**config.mk**
```make
export PLATFORM = ihp-sg13g2
export DESIGN_NAME = io_uart_drain
export DESIGN_NICKNAME = d
export VERILOG_FILES = /design/src/rtl/io_uart_drain.sv
export SDC_FILE = /design/constraint.sdc
export NUM_CORES = 1
export LEC_CHECK = 0
export ABC_AREA = 1
export BUFFER_PORTS_ARGS = -buffer_cell sg13g2_buf_2
export CAP_MARGIN = 20
export CELL_PAD_IN_SITES_DETAIL_PLACEMENT = 1
export CELL_PAD_IN_SITES_GLOBAL_PLACEMENT = 1
export CORE_UTILIZATION = 48
export CTS_BUF_LIST = sg13g2_buf_4 sg13g2_buf_8
export DETAILED_ROUTE_END_ITERATION = 16
export GPL_TIMING_DRIVEN = 1
export PLACE_DENSITY_LB_ADDON = 0.05
export SYNTH_ARGS = -nofsm -noshare
export SYNTH_HDL_FRONTEND = slang
export SYNTH_SLANG_ARGS = --single-unit
```
**constraint.sdc**
```tcl
create_clock -name clk -period 2.4 [get_ports clk]
set_input_delay 0.12 -clock clk [delete_from_list [all_inputs] [get_ports clk]]
set_output_delay 0.12 -clock clk [all_outputs]
set_load 0.005 [all_outputs]
```
**src/rtl/io_uart_drain.sv**
```systemverilog
// Output-buffer drain: pops bytes from the core's IO output buffer and sends them as UART frames, 8N1, LSB first.
// Define IO_UART_DRAIN_PARITY_EN to add an even-parity bit, giving 8E1 frames.
module io_uart_drain #(
    parameter int CLKS_PER_BIT = 868,
    parameter int COUNT_WIDTH  = 32
) (
    input  logic                   clk,
    input  logic                   reset,
    input  logic                   tx_enable,
    output logic                   io_output_en,
    input  logic [7:0]             io_output_data,
    input  logic [31:0]            io_buffer_size_avai,
    output logic                   tx,
    output logic                   busy,
    output logic [COUNT_WIDTH-1:0] bytes_sent
);

    typedef enum logic [2:0] {
        S_IDLE,
        S_START,
        S_DATA,
        S_PARITY,
        S_STOP
    } state_t;

    localparam logic [15:0] LAST_TICK = 16'(CLKS_PER_BIT - 1);

    state_t                 state_q, state_d;
    logic [15:0]            bit_cnt_q, bit_cnt_d;
    logic [2:0]             bit_idx_q, bit_idx_d;
    logic [7:0]             shift_q, shift_d;
    logic                   hold_valid_q, hold_valid_d;
    logic [7:0]             hold_data_q, hold_data_d;
    logic                   cooldown_q, cooldown_d;
    logic                   tx_q, tx_d;
    logic [COUNT_WIDTH-1:0] bytes_sent_q, bytes_sent_d;
`ifdef IO_UART_DRAIN_PARITY_EN
    logic                   parity_q, parity_d;
`endif

    logic pop;
    logic bit_done;

    // Occupancy lags a pop by one cycle, so the cycle after a strobe is always skipped.
    assign pop      = !hold_valid_q && tx_enable && (io_buffer_size_avai != 32'd0) && !cooldown_q;
    assign bit_done = (bit_cnt_q == LAST_TICK);

    always_comb begin
        cooldown_d   = pop;
        hold_valid_d = hold_valid_q;
        hold_data_d  = hold_data_q;
        state_d      = state_q;
        shift_d      = shift_q;
        bit_idx_d    = bit_idx_q;
        bit_cnt_d    = bit_cnt_q + 16'd1;
        bytes_sent_d = bytes_sent_q;
`ifdef IO_UART_DRAIN_PARITY_EN
        parity_d     = parity_q;
`endif

        if (pop) begin
            hold_valid_d = 1'b1;
            hold_data_d  = io_output_data;
        end

        case (state_q)
            S_IDLE: begin
                bit_cnt_d = 16'd0;
                if (hold_valid_q) begin
                    shift_d      = hold_data_q;
                    hold_valid_d = 1'b0;
                    state_d      = S_START;
`ifdef IO_UART_DRAIN_PARITY_EN
                    parity_d     = ^hold_data_q;
`endif
                end
            end
            S_START: begin
                if (bit_done) begin
                    bit_cnt_d = 16'd0;
                    bit_idx_d = 3'd0;
                    state_d   = S_DATA;
                end
            end
            S_DATA: begin
                if (bit_done) begin
                    bit_cnt_d = 16'd0;
                    shift_d   = {1'b0, shift_q[7:1]};
                    if (bit_idx_q == 3'd7) begin
`ifdef IO_UART_DRAIN_PARITY_EN
                        state_d = S_PARITY;
`else
                        state_d = S_STOP;
`endif
                    end else begin
                        bit_idx_d = bit_idx_q + 3'd1;
                    end
                end
            end
`ifdef IO_UART_DRAIN_PARITY_EN
            S_PARITY: begin
                if (bit_done) begin
                    bit_cnt_d = 16'd0;
                    state_d   = S_STOP;
                end
            end
`endif
            S_STOP: begin
                if (bit_done) begin
                    bit_cnt_d    = 16'd0;
                    bytes_sent_d = bytes_sent_q + 1'b1;
                    state_d      = S_IDLE;
                end
            end
            default: begin
                bit_cnt_d = 16'd0;
                state_d   = S_IDLE;
            end
        endcase

        // The line level is decoded from the next state so that tx is registered yet changes in step with the FSM.
        case (state_d)
            S_START: tx_d = 1'b0;
            S_DATA:  tx_d = shift_d[0];
`ifdef IO_UART_DRAIN_PARITY_EN
            S_PARITY: tx_d = parity_d;
`endif
            default: tx_d = 1'b1;
        endcase
    end

    always_ff @(posedge clk or posedge reset) begin
        if (reset) begin
            state_q      <= S_IDLE;
            bit_cnt_q    <= 16'd0;
            bit_idx_q    <= 3'd0;
            shift_q      <= 8'd0;
            hold_valid_q <= 1'b0;
            hold_data_q  <= 8'd0;
            cooldown_q   <= 1'b0;
            tx_q         <= 1'b1;
            bytes_sent_q <= '0;
`ifdef IO_UART_DRAIN_PARITY_EN
            parity_q     <= 1'b0;
`endif
        end else begin
            state_q      <= state_d;
            bit_cnt_q    <= bit_cnt_d;
            bit_idx_q    <= bit_idx_d;
            shift_q      <= shift_d;
            hold_valid_q <= hold_valid_d;
            hold_data_q  <= hold_data_d;
            cooldown_q   <= cooldown_d;
            tx_q         <= tx_d;
            bytes_sent_q <= bytes_sent_d;
`ifdef IO_UART_DRAIN_PARITY_EN
            parity_q     <= parity_d;
`endif
        end
    end

    assign io_output_en = pop;
    assign tx           = tx_q;
    assign busy         = (state_q != S_IDLE) | hold_valid_q;
    assign bytes_sent   = bytes_sent_q;

endmodule

```
==> run_results.csv, run 1 <==
group,metric,value,unit
floorplan,fp-row-count,29,
route,vias,2756,
power,switchingPower,0.000561,W
power,p_seq_frac,0.633,
setup_path,worstPathArrival,2.02,ns
floorplan,die_h,148,µm
clocking,cts_buffers,17,
sta,period_share,0.751,
sta,tightest_slew,0.397,ns
power,p_leak,295,nW
run_status,outcome,"finished, violations left",
sta,holdWs,0.115,ns
clocking,holdBufCountCts,9,
power,p_clk_frac,0.268,
power,p_int,0.00257,W
finish,drive_gt1_frac,0.215,
setup_path,end_kind,"register",
job,cap_viol_max_count,0,
sta,drv_slew,0,
route,wl,11800,µm
clocking,root_buffer,"buf_4",
floorplan,nWellTaps,0,
setup_path,startpoint,"bit_cnt_q[0]",
route,first_iter_violations,126,
route,ant_nets,0,
placed_design,placed_cells,450,
sta,max_slew_margin,0.842,
route,avgRoutedWirePerCell,24.3,µm
global_route,grt_overflow,0,
sta,max_freq,554,MHz
yosys,synthTopCellsByArea,"dfrbpq_1, nor2_1, inv_1",
run_status,violations,"fanout limit",
yosys,synth-main-ff-cell,"dfrbpq_1",
placed_design,io_buffers,77,
yosys,synthDistinctLibCells,25,
route,wl_metal3,4620,µm
sta,hold_viol,0,
clocking,htree_levels,4,
setup_path,crit_path_start_kind,"register",
setup_path,cp_max_fo,6,
sta,rsz0062_at_grt,"false",
clocking,cts_setup_buffers,0,
power,p_comb_frac,0.099,
floorplan,dieArea,21800,µm²
yosys,yosys.area.top_type_share,0.588,
yosys,synth_cells,359,
yosys,synth_area_leader_cell,"dfrbpq_1",
yosys,synth_seq_cells,73,
sta,tns,0,ns
power,p_sw_frac,0.179,
global_route,grt_pass1_wl,18900,µm
yosys,syn_area_per_cell,17.0,µm²
finish,n_antenna_cell,0,
global_route,grt_max_degree,17,
route,drt-metal2-wl,7020,µm
setup_path,crit_type,"register to register",
finish,area_delta_synth_final,22.7,%
global_route,grt_pass1_vias,2977,
yosys,syn_area,6090,µm²
yosys,synth_most_common_cell,"dfrbpq_1",
sta,skew,0.00551,ns
route,vias_per_cell,5.71,
sta,drv_fanout,1,
clocking,clockBufferDepth,2,
placed_design,dp_hpwl,9280,µm
finish,fin_cells,483,
placed_design,globalplace.congestion,0.467,
clocking,cts_resized,0,
sta,min_period,1.80,ns
global_route,grt_usage,0.0765,
floorplan,dieWidth,148,µm
sta,setup-violations-final,0,
floorplan,core_region_area,12300,µm²
route,first_pass_iters,4,
global_route,antenna_found_initial,0,
floorplan,io_pins,78,
floorplan,initial_core_util,0.494,
yosys,yosysWarnings,1,
finish,nets,521,
route,metal4_length,110,µm
power,vdd_drop_max,7.65,mV
setup_path,required,2.61,ns
yosys,syn_nets,402,
clocking,cts_tree,"built",
yosys,yosysSeqAreaShare,0.588,
worst_hold_path,hp-class,"input port to asynchronous set/reset pin",
clocking,clock-sinks,73,
clocking,path_clk_slew,0.03,ns
power,power_density,420,nW/µm²
clocking,clkLatencyLatePin,0.33,ns
yosys,synth_commonest_cells,"dfrbpq_1, inv_1, nor2_1",
route,drc,0,
setup_path,regToRegStartpoint,"bit_cnt_q[0]",
[worst paths after layout]
check                                       to  slack (ns)  depth (start not counted)
worst max-delay path            bytes_sent[31]        0.60                         10
worst max register to register  bytes_sent[31]        0.60                         10
min in group clk                bytes_sent[31]        0.28                          1
worst min register to register  bytes_sent[31]        0.28                          1
worst min-delay path             bytes_sent[2]        0.12                          2
max in group asynchronous        bit_cnt_q[11]        1.63                          5
[registers in the layout (all words and copies together), names as in the netlist]
name	flops
state_q	3
bit_idx_q	3
shift_q	8
bit_cnt_q	16
bytes_sent	32
hold_valid_q	1
tx	1
cooldown_q	1
hold_data_q	8
[cell families (layout without fill, tap and decap cells)]
logic type / after synthesis / after routing / synth area share
compound gates: 38 / 38 / 0.0596
xor+xnor: 21 / 21 / 0.0501
buf+inv: 58 / 182 / 0.0531
flops: 73 / 73 / 0.588
mux: 7 / 7 / 0.0209
simple gates: 162 / 162 / 0.229
[cell usage in the layout, fill, tap and decap left out, types with 9 or more instances in the layout]
cell           synthesis  final
buf_2                  0     78
inv_1                 54     61
nand2_1               35     35
nor4_1                13     13
buf_8                  0     16
nor2_1                45     45
nor3_1                24     24
xor2_1                 9      9
xnor2_1               12     12
dlygate4sd3_1          0      9
buf_1                  2     15
a21oi_1               17     17
nor2b_1                9      9
dfrbpq_1              73     73
nand3_1               16     16
o21ai_1               12     12
[final cells by class]
cell class	instances	area (µm²)
fillers	814	4850
flip-flops and latches	73	3580
multi-input cells	228	2190
repair buffers	102	963
clock buffers	17	392
inverters	56	308
clock inverters	7	38.1
[layer usage]
layer	vias up	part of all wire	GRT usage
Metal1	1482	-	-
Metal2	1257	0.60	0.208
Metal3	17	0.39	0.109
Metal4	0	0.0094	0.00106
Metal5	-	0	0
[through the flow]
step                worst slack, ns  utilization  instance area (µm²)  power, W
floorplan                     0.801            -                 6090   0.00219
global placement              0.640        0.559                 6890   0.00228
detailed placement            0.547        0.559                 6890   0.00230
CTS                           0.561        0.606                 7460   0.00316
global route                  0.390        0.606                 7460   0.00326
finish                        0.596        0.606                 7460   0.00313
[power by group through the flow]
stage | Clock [W] | Combinational [W] | Sequential (W)
after floorplan | 0 | 0.000208 | 0.00198
after global placement | 0 | 0.000284 | 0.00200
after detailed placement | 0 | 0.000301 | 0.00200
after CTS | 0.000857 | 0.000314 | 0.00199
after global routing | 0.000914 | 0.000351 | 0.00200
final | 0.000839 | 0.000309 | 0.00198
[worst max-delay path, stage by stage, from the launching register on]
cell and delay, ns:
dfrbpq_1 0.20, nand2_2 0.10, inv_2 0.06, nand2_2 0.05, nor2_2 0.07, nand3_1 0.21, nor3_2 0.16, nand4_1 0.31
nor3_2 0.24, nand3_1 0.16, xnor2_1 0.12
Power figures use the tool's default switching activity.
==> inputs of run 2 (changes only) <==
--- a/config.mk
+++ b/config.mk
@@ -10,7 +10,7 @@
 export CAP_MARGIN = 20
 export CELL_PAD_IN_SITES_DETAIL_PLACEMENT = 1
 export CELL_PAD_IN_SITES_GLOBAL_PLACEMENT = 1
-export CORE_UTILIZATION = 48
+export CORE_UTILIZATION = 40
 export CTS_BUF_LIST = sg13g2_buf_4 sg13g2_buf_8
 export DETAILED_ROUTE_END_ITERATION = 16
 export GPL_TIMING_DRIVEN = 1
==> constraint.sdc (replaced) <==
create_clock -name clk -period 1.6 [get_ports clk]
set_input_delay 0.08 -clock clk [delete_from_list [all_inputs] [get_ports clk]]
set_output_delay 0.08 -clock clk [all_outputs]
set_load 0.005 [all_outputs]
==> run 2 against run 1 <==
The run still ends with fanout limit unresolved. Setup slack lost 0.47 ns. Register-to-register slack lost 0.47 ns. Power grew 51%. Die area grew 15%. Routed wire length grew 4.9%. Critical path type unchanged. Critical endpoint is now bytes_sent[22]. Largest power group unchanged. Highest routed layer unchanged.
==> run_results.csv, run 2 (synthesis gave the netlist of run 1 again) <==
group,metric,value,unit
placed_design,io_buffers,77,
floorplan,initial_core_util,0.409,
sta,drv_slew,0,
floorplan,die_h,158,µm
finish,largest_reg_flops,32,
placed_design,globalplace.congestion,0.467,
sta,max_freq,678,MHz
placed_design,postPlaceCellArea,7050,µm²
power,p_seq_frac,0.631,
sta,rsz0062_at_grt,"true",
power,p_clk_frac,0.270,
power,vdd_drop_max,8.11,mV
finish,layout_common_cells,"buf_2, dfrbpq_1, inv_1, nor2_1, buf_1",
power,p_leak,437,nW
clocking,cts_buffers,17,
route,vias,2849,
setup_path,end_kind,"register",
floorplan,dieArea,25100,µm²
route,first_pass_iters,4,
floorplan,dieWidth,158,µm
floorplan,nWellTaps,0,
run_status,violations,"fanout limit",
sta,max_slew_margin,0.834,
sta,setup-violations-final,0,
power,p_sw_frac,0.183,
power,p_int,0.00387,W
setup_path,r2r_slack,0.13,ns
setup_path,cpMostUsedCell,"nor2_2",
sta,min_period,1.47,ns
global_route,grt_pass1_wl,19500,µm
sta,drv_fanout,1,
finish,layout_commonest_cell,"buf_2",
finish,area_delta_synth_final,27.3,%
clocking,htree_levels,4,
finish,nets,550,
global_route,grt_max_degree,17,
global_route,grt_usage,0.0692,
setup_path,crit_path_start_kind,"register",
route,avgRoutedWirePerCell,24.1,µm
route,first_iter_violations,78,
finish,fillCellCount,1019,
finish,fin_area,7750,µm²
floorplan,io_pins,78,
worst_hold_path,hp-class,"input port to asynchronous set/reset pin",
clocking,path_clk_slew,0.04,ns
placed_design,dp_hpwl,9520,µm
power,switchingPower,0.000867,W
clocking,clockBufferDepth,2,
route,vias_per_cell,5.56,
setup_path,ff2ff_path_depth,12,
setup_path,cp_max_fo,5,
setup_path,worstPathArrival,1.68,ns
global_route,grt_overflow,0,
clocking,root_buffer,"buf_4",
floorplan,core_region_area,14900,µm²
power,p_comb_frac,0.099,
sta,hold_viol,0,
floorplan,fp-row-count,32,
clocking,clkLatencyLatePin,0.33,ns
setup_path,cp_cell_sequence,"inv_2, nor2_2, nand2_2, nor2_2, nand3_1, nor3_2, nand4_1, buf_2, buf_1, nor3_1, nand2_1, xnor2_1",
power,p_total,0.00473,W
sta,period_share,0.921,
clocking,cts_tree,"built",
run_status,outcome,"finished, violations left",
setup_path,cp_slowest_cell,"dfrbpq_1",
finish,drive_gt1_frac,0.238,
job,cap_viol_max_count,0,
route,ant_nets,0,
sta,skew,0.00460,ns
sta,tightest_slew,0.417,ns
route,drc,0,
setup_path,required,1.81,ns
power,power_density,611,nW/µm²
clocking,clock-sinks,73,
setup_path,slowest_delay,0.19,ns
finish,n_antenna_cell,0,
global_route,antenna_found_initial,0,
setup_path,regToRegStartpoint,"bit_cnt_q[8]",
setup_path,r2r-end,"bytes_sent[22]",
global_route,grt_pass1_vias,3084,
setup_path,crit_type,"register to register",
route,wl,12300,µm
run 2: worst max-delay path by stage:
stage	start	cells past startpoint	endpoint	slack, ns
6_report	bit_cnt_q[8]	12	bytes_sent[22]	0.13
5_1_grt	bit_cnt_q[14]	10	bytes_sent[31]	-0.04
4_1_cts	bit_cnt_q[2]	10	bit_cnt_q[13]	0.006
3_5_place_dp	bit_cnt_q[0]	11	bytes_sent[31]	-0.05
3_3_place_gp	bit_cnt_q[5]	11	bytes_sent[31]	0.03
2_1_floorplan	reset	1	bit_cnt_q[0]	0.04
run 2: repair_timing:
action | in CTS | in global routing
setup buffers | 5 | 5
gates resized for setup | 3 | 13
setup endpoints to repair | 3 | 18
hold buffers | 9 | 0
hold endpoints to repair | 9 | 0
pin swaps | 7 | 8
run 2: stage by stage:
| stage | util | setup TNS [ns] | setup WS [ns] | hold slack, ns | instances |
|---|---|---|---|---|---|
| 4_1_cts | 0.516 | 0 | 0.00586 | 0.123 | 508 |
| 5_1_grt | 0.521 | -0.140 | -0.0413 | 0.127 | 512 |
| 3_3_place_gp | 0.474 | 0 | 0.0306 | 0.265 | 471 |
| 3_5_place_dp | 0.474 | -0.0664 | -0.0544 | 0.274 | 471 |
| 2_1_floorplan | - | 0 | 0.0410 | 0.179 | 359 |
| 6_report | 0.521 | 0 | 0.126 | 0.109 | 512 |
run 2: critical path: cells and delay by family (launching register included):
family	cells	cell delay, ns
buffers and inverters	3	0.25
and+or+nand+nor	8	0.80
DFF	1	0.19
xor gates and xnor gates	1	0.10
run 2: layer usage:
metal	wire, µm	global-route usage	vias to the layer above	share of wire
Metal2	7300	0.184	1277	0.59
Metal4	84	0	0	0.0068
Metal3	4940	0.102	22	0.40
Metal5	0	0	-	0
Metal1	-	-	1550	-
run 2: power by group through the flow:
stage	sequential, W	combinational, W	clock [W]
finish	0.00298	0.000470	0.00128
global route	0.00301	0.000533	0.00138
CTS	0.00298	0.000473	0.00131
detailed placement	0.00301	0.000449	0
global placement	0.00301	0.000431	0
floorplan	0.00297	0.000311	0
run 2: layout make-up:
class	count	area [µm²]	share of cell area
Timing Repair Buffer	131	1180	0.153
Clock inverter	7	38.1	0.00492
Multi-Input combinational cell	228	2240	0.289
Inverter	56	310	0.0400
Sequential cell	73	3580	0.462
Clock buffer	17	392	0.0506
==> inputs of run 3 (changes only) <==
--- a/config.mk
+++ b/config.mk
@@ -6,7 +6,7 @@
 export NUM_CORES = 1
 export LEC_CHECK = 0
 export ABC_AREA = 1
-export BUFFER_PORTS_ARGS = -buffer_cell sg13g2_buf_2
+export BUFFER_PORTS_ARGS = -buffer_cell sg13g2_buf_4
 export CAP_MARGIN = 20
 export CELL_PAD_IN_SITES_DETAIL_PLACEMENT = 1
 export CELL_PAD_IN_SITES_GLOBAL_PLACEMENT = 1
==> run 3 against run 2 <==
The flow still finishes with violations (fanout limit). Setup slack got worse by 0.030 ns. Non-clock buffer count rose by 3. Fmax down 2.0%. Routed wire length decreased by 0.39%. Sequential cell count unchanged. Highest routed layer unchanged. Clock skew about the same. Sequential share of layout area is 2.6 points lower. Critical path type unchanged. Critical endpoint is now bytes_sent[31]. Clock power is essentially flat. Global-route usage about the same. Core utilization is 3.1 points higher. Die area is the same. Power up 0.81%.
==> run_results.csv, run 3 (synthesis gave the netlist of run 1 again) <==
group,metric,value,unit
global_route,antenna_found_initial,0,
setup_path,ff2ff_path_depth,10,
global_route,grt_pass1_vias,3167,
finish,layout_common_cells,"buf_4, dfrbpq_1, inv_1, buf_1, nor2_1",
setup_path,regToRegStartpoint,"bit_cnt_q[14]",
power,power_density,581,nW/µm²
worst_hold_path,hp-class,"input port to register",
route,first_iter_violations,60,
setup_path,critPathTopFamily,"simple AND/OR/NAND/NOR gates",
floorplan,core_region_area,14900,µm²
global_route,grt_max_degree,17,
setup_path,critPathCapture,"bytes_sent[31]",
route,first_pass_iters,4,
floorplan,initial_core_util,0.409,
setup_path,startpoint,"bit_cnt_q[14]",
finish,nets,553,
clocking,clockBufferDepth,2,
setup_path,path_buf_inv,1,
floorplan,dieWidth,158,µm
sta,drv_fanout,1,
sta,skew,0.00455,ns
floorplan,die_h,158,µm
floorplan,dieArea,25100,µm²
global_route,grt_overflow,0,
sta,worst_slack,0.0962,ns
job,cap_viol_max_count,0,
sta,setup-violations-final,0,
clocking,clkLatencyLatePin,0.33,ns
setup_path,cp_max_fo,5,
finish,n_antenna_cell,0,
worst_hold_path,hp-start,"tx_enable",
setup_path,required,1.81,ns
sta,tightest_slew,0.305,ns
setup_path,worstPathArrival,1.71,ns
route,vias_per_cell,5.46,
placed_design,postPlaceCellArea,7440,µm²
floorplan,nWellTaps,0,
sta,max_freq,665,MHz
placed_design,place_ws,-0.0297,ns
run_status,outcome,"finished, violations left",
setup_path,end_kind,"register",
setup_path,cp_num_cells,10,
setup_path,cp_slowest_cell,"dfrbpq_2",
route,vias,2810,
power,p_leak,424,nW
placed_design,globalplace.congestion,0.467,
clocking,cts_tree,"built",
sta,max_slew_margin,0.878,
sta,rsz0062_at_grt,"true",
floorplan,io_pins,78,
route,drc,0,
clocking,path_clk_slew,0.03,ns
setup_path,cp_cell_sequence,"nor2_2, nand3_1, nor2_2, nand3_1, nor3_2, nand4_1, buf_2, nor3_2, nand3_1, xnor2_1",
finish,area_delta_synth_final,34.9,%
finish,layout_commonest_cell,"buf_4",
global_route,grt_usage,0.0693,
clocking,htree_levels,4,
route,ant_nets,0,
run_status,violations,"fanout limit",
placed_design,io_buffers,77,
power,vdd_drop_max,9.73,mV
finish,largest_reg_flops,32,
clocking,cts_buffers,17,
finish,drive_gt1_frac,0.250,
setup_path,crit_type,"register to register",
setup_path,crit_path_start_kind,"register",
sta,drv_slew,0,
setup_path,r2r-end,"bytes_sent[31]",
setup_path,slowest_delay,0.19,ns
finish,fin_area,8210,µm²
sta,min_period,1.50,ns
placed_design,dp_hpwl,9590,µm
setup_path,cpMostUsedCell,"nand3_1",
route,wl,12300,µm
sta,period_share,0.940,
route,avgRoutedWirePerCell,23.8,µm
clocking,root_buffer,"buf_4",
sta,hold_viol,0,
floorplan,fp-row-count,32,
clocking,clock-sinks,73,
setup_path,r2r_slack,0.1,ns
global_route,grt_pass1_wl,19800,µm
[run 3: cell type report]
type / count / area (µm²)
Fill cell: 978 / 6660
Sequential cell: 73 / 3580
Multi-Input combinational cell: 228 / 2260
Timing Repair Buffer: 134 / 1620
Clock buffer: 17 / 392
Inverter: 56 / 310
Clock inverter: 7 / 38.1
[run 3: metrics by stage]
stage / instances / hold WS (ns) / util / setup TNS [ns] / power, W
2_1_floorplan: 359 / 0.179 / - / 0 / 0.00329
3_3_place_gp: 468 / 0.262 / 0.500 / 0 / 0.00346
3_5_place_dp: 468 / 0.260 / 0.500 / -0.0614 / 0.00348
4_1_cts: 502 / 0.0170 / 0.540 / 0 / 0.00478
5_1_grt: 515 / 0.0330 / 0.552 / -0.263 / 0.00498
6_report: 515 / 0.0248 / 0.552 / 0 / 0.00477
[run 3: what timing repair did]
| action | in CTS | in global routing |
|---|---|---|
| cloned | 0 | 0 |
| setup buffers | 2 | 14 |
| endpoints found under the hold margin | 8 | 0 |
| endpoints found under the setup margin | 3 | 17 |
| pin swaps | 2 | 8 |
| resized for setup | 1 | 22 |
| hold buffers | 8 | 0 |
[run 3: metal layers]
layer	GRT usage	up-vias	wire length, µm
Metal1	-	1549	-
Metal2	0.185	1247	7470
Metal3	0.102	14	4780
Metal4	0	0	34
Metal5	0	-	0
[run 3: how the worst min path moves through the flow]
stage                          end  slack, ns  depth (start not counted)
detailed placement  hold_data_q[7]       0.26                          3
global route            cooldown_q       0.03                          4
finish                  cooldown_q       0.02                          4
global placement    hold_data_q[7]       0.26                          3
CTS                     cooldown_q       0.02                          4
floorplan           hold_data_q[7]       0.18                          2
[run 3: worst reg2reg max path: stages (launching register included)]
cell and delay, ns:
dfrbpq_2 0.19, nor2_2 0.07, nand3_1 0.11, nor2_2 0.08, nand3_1 0.15, nor3_2 0.15
nand4_1 0.10, buf_2 0.12, nor3_2 0.15, nand3_1 0.16, xnor2_1 0.12
[run 3: power breakdown]
part	internal (W)	total (W)	switching, W
Sequential	0.00287	0.00298	0.000110
Combinational	0.000276	0.000530	0.000254
Clock	0.000765	0.00126	0.000493
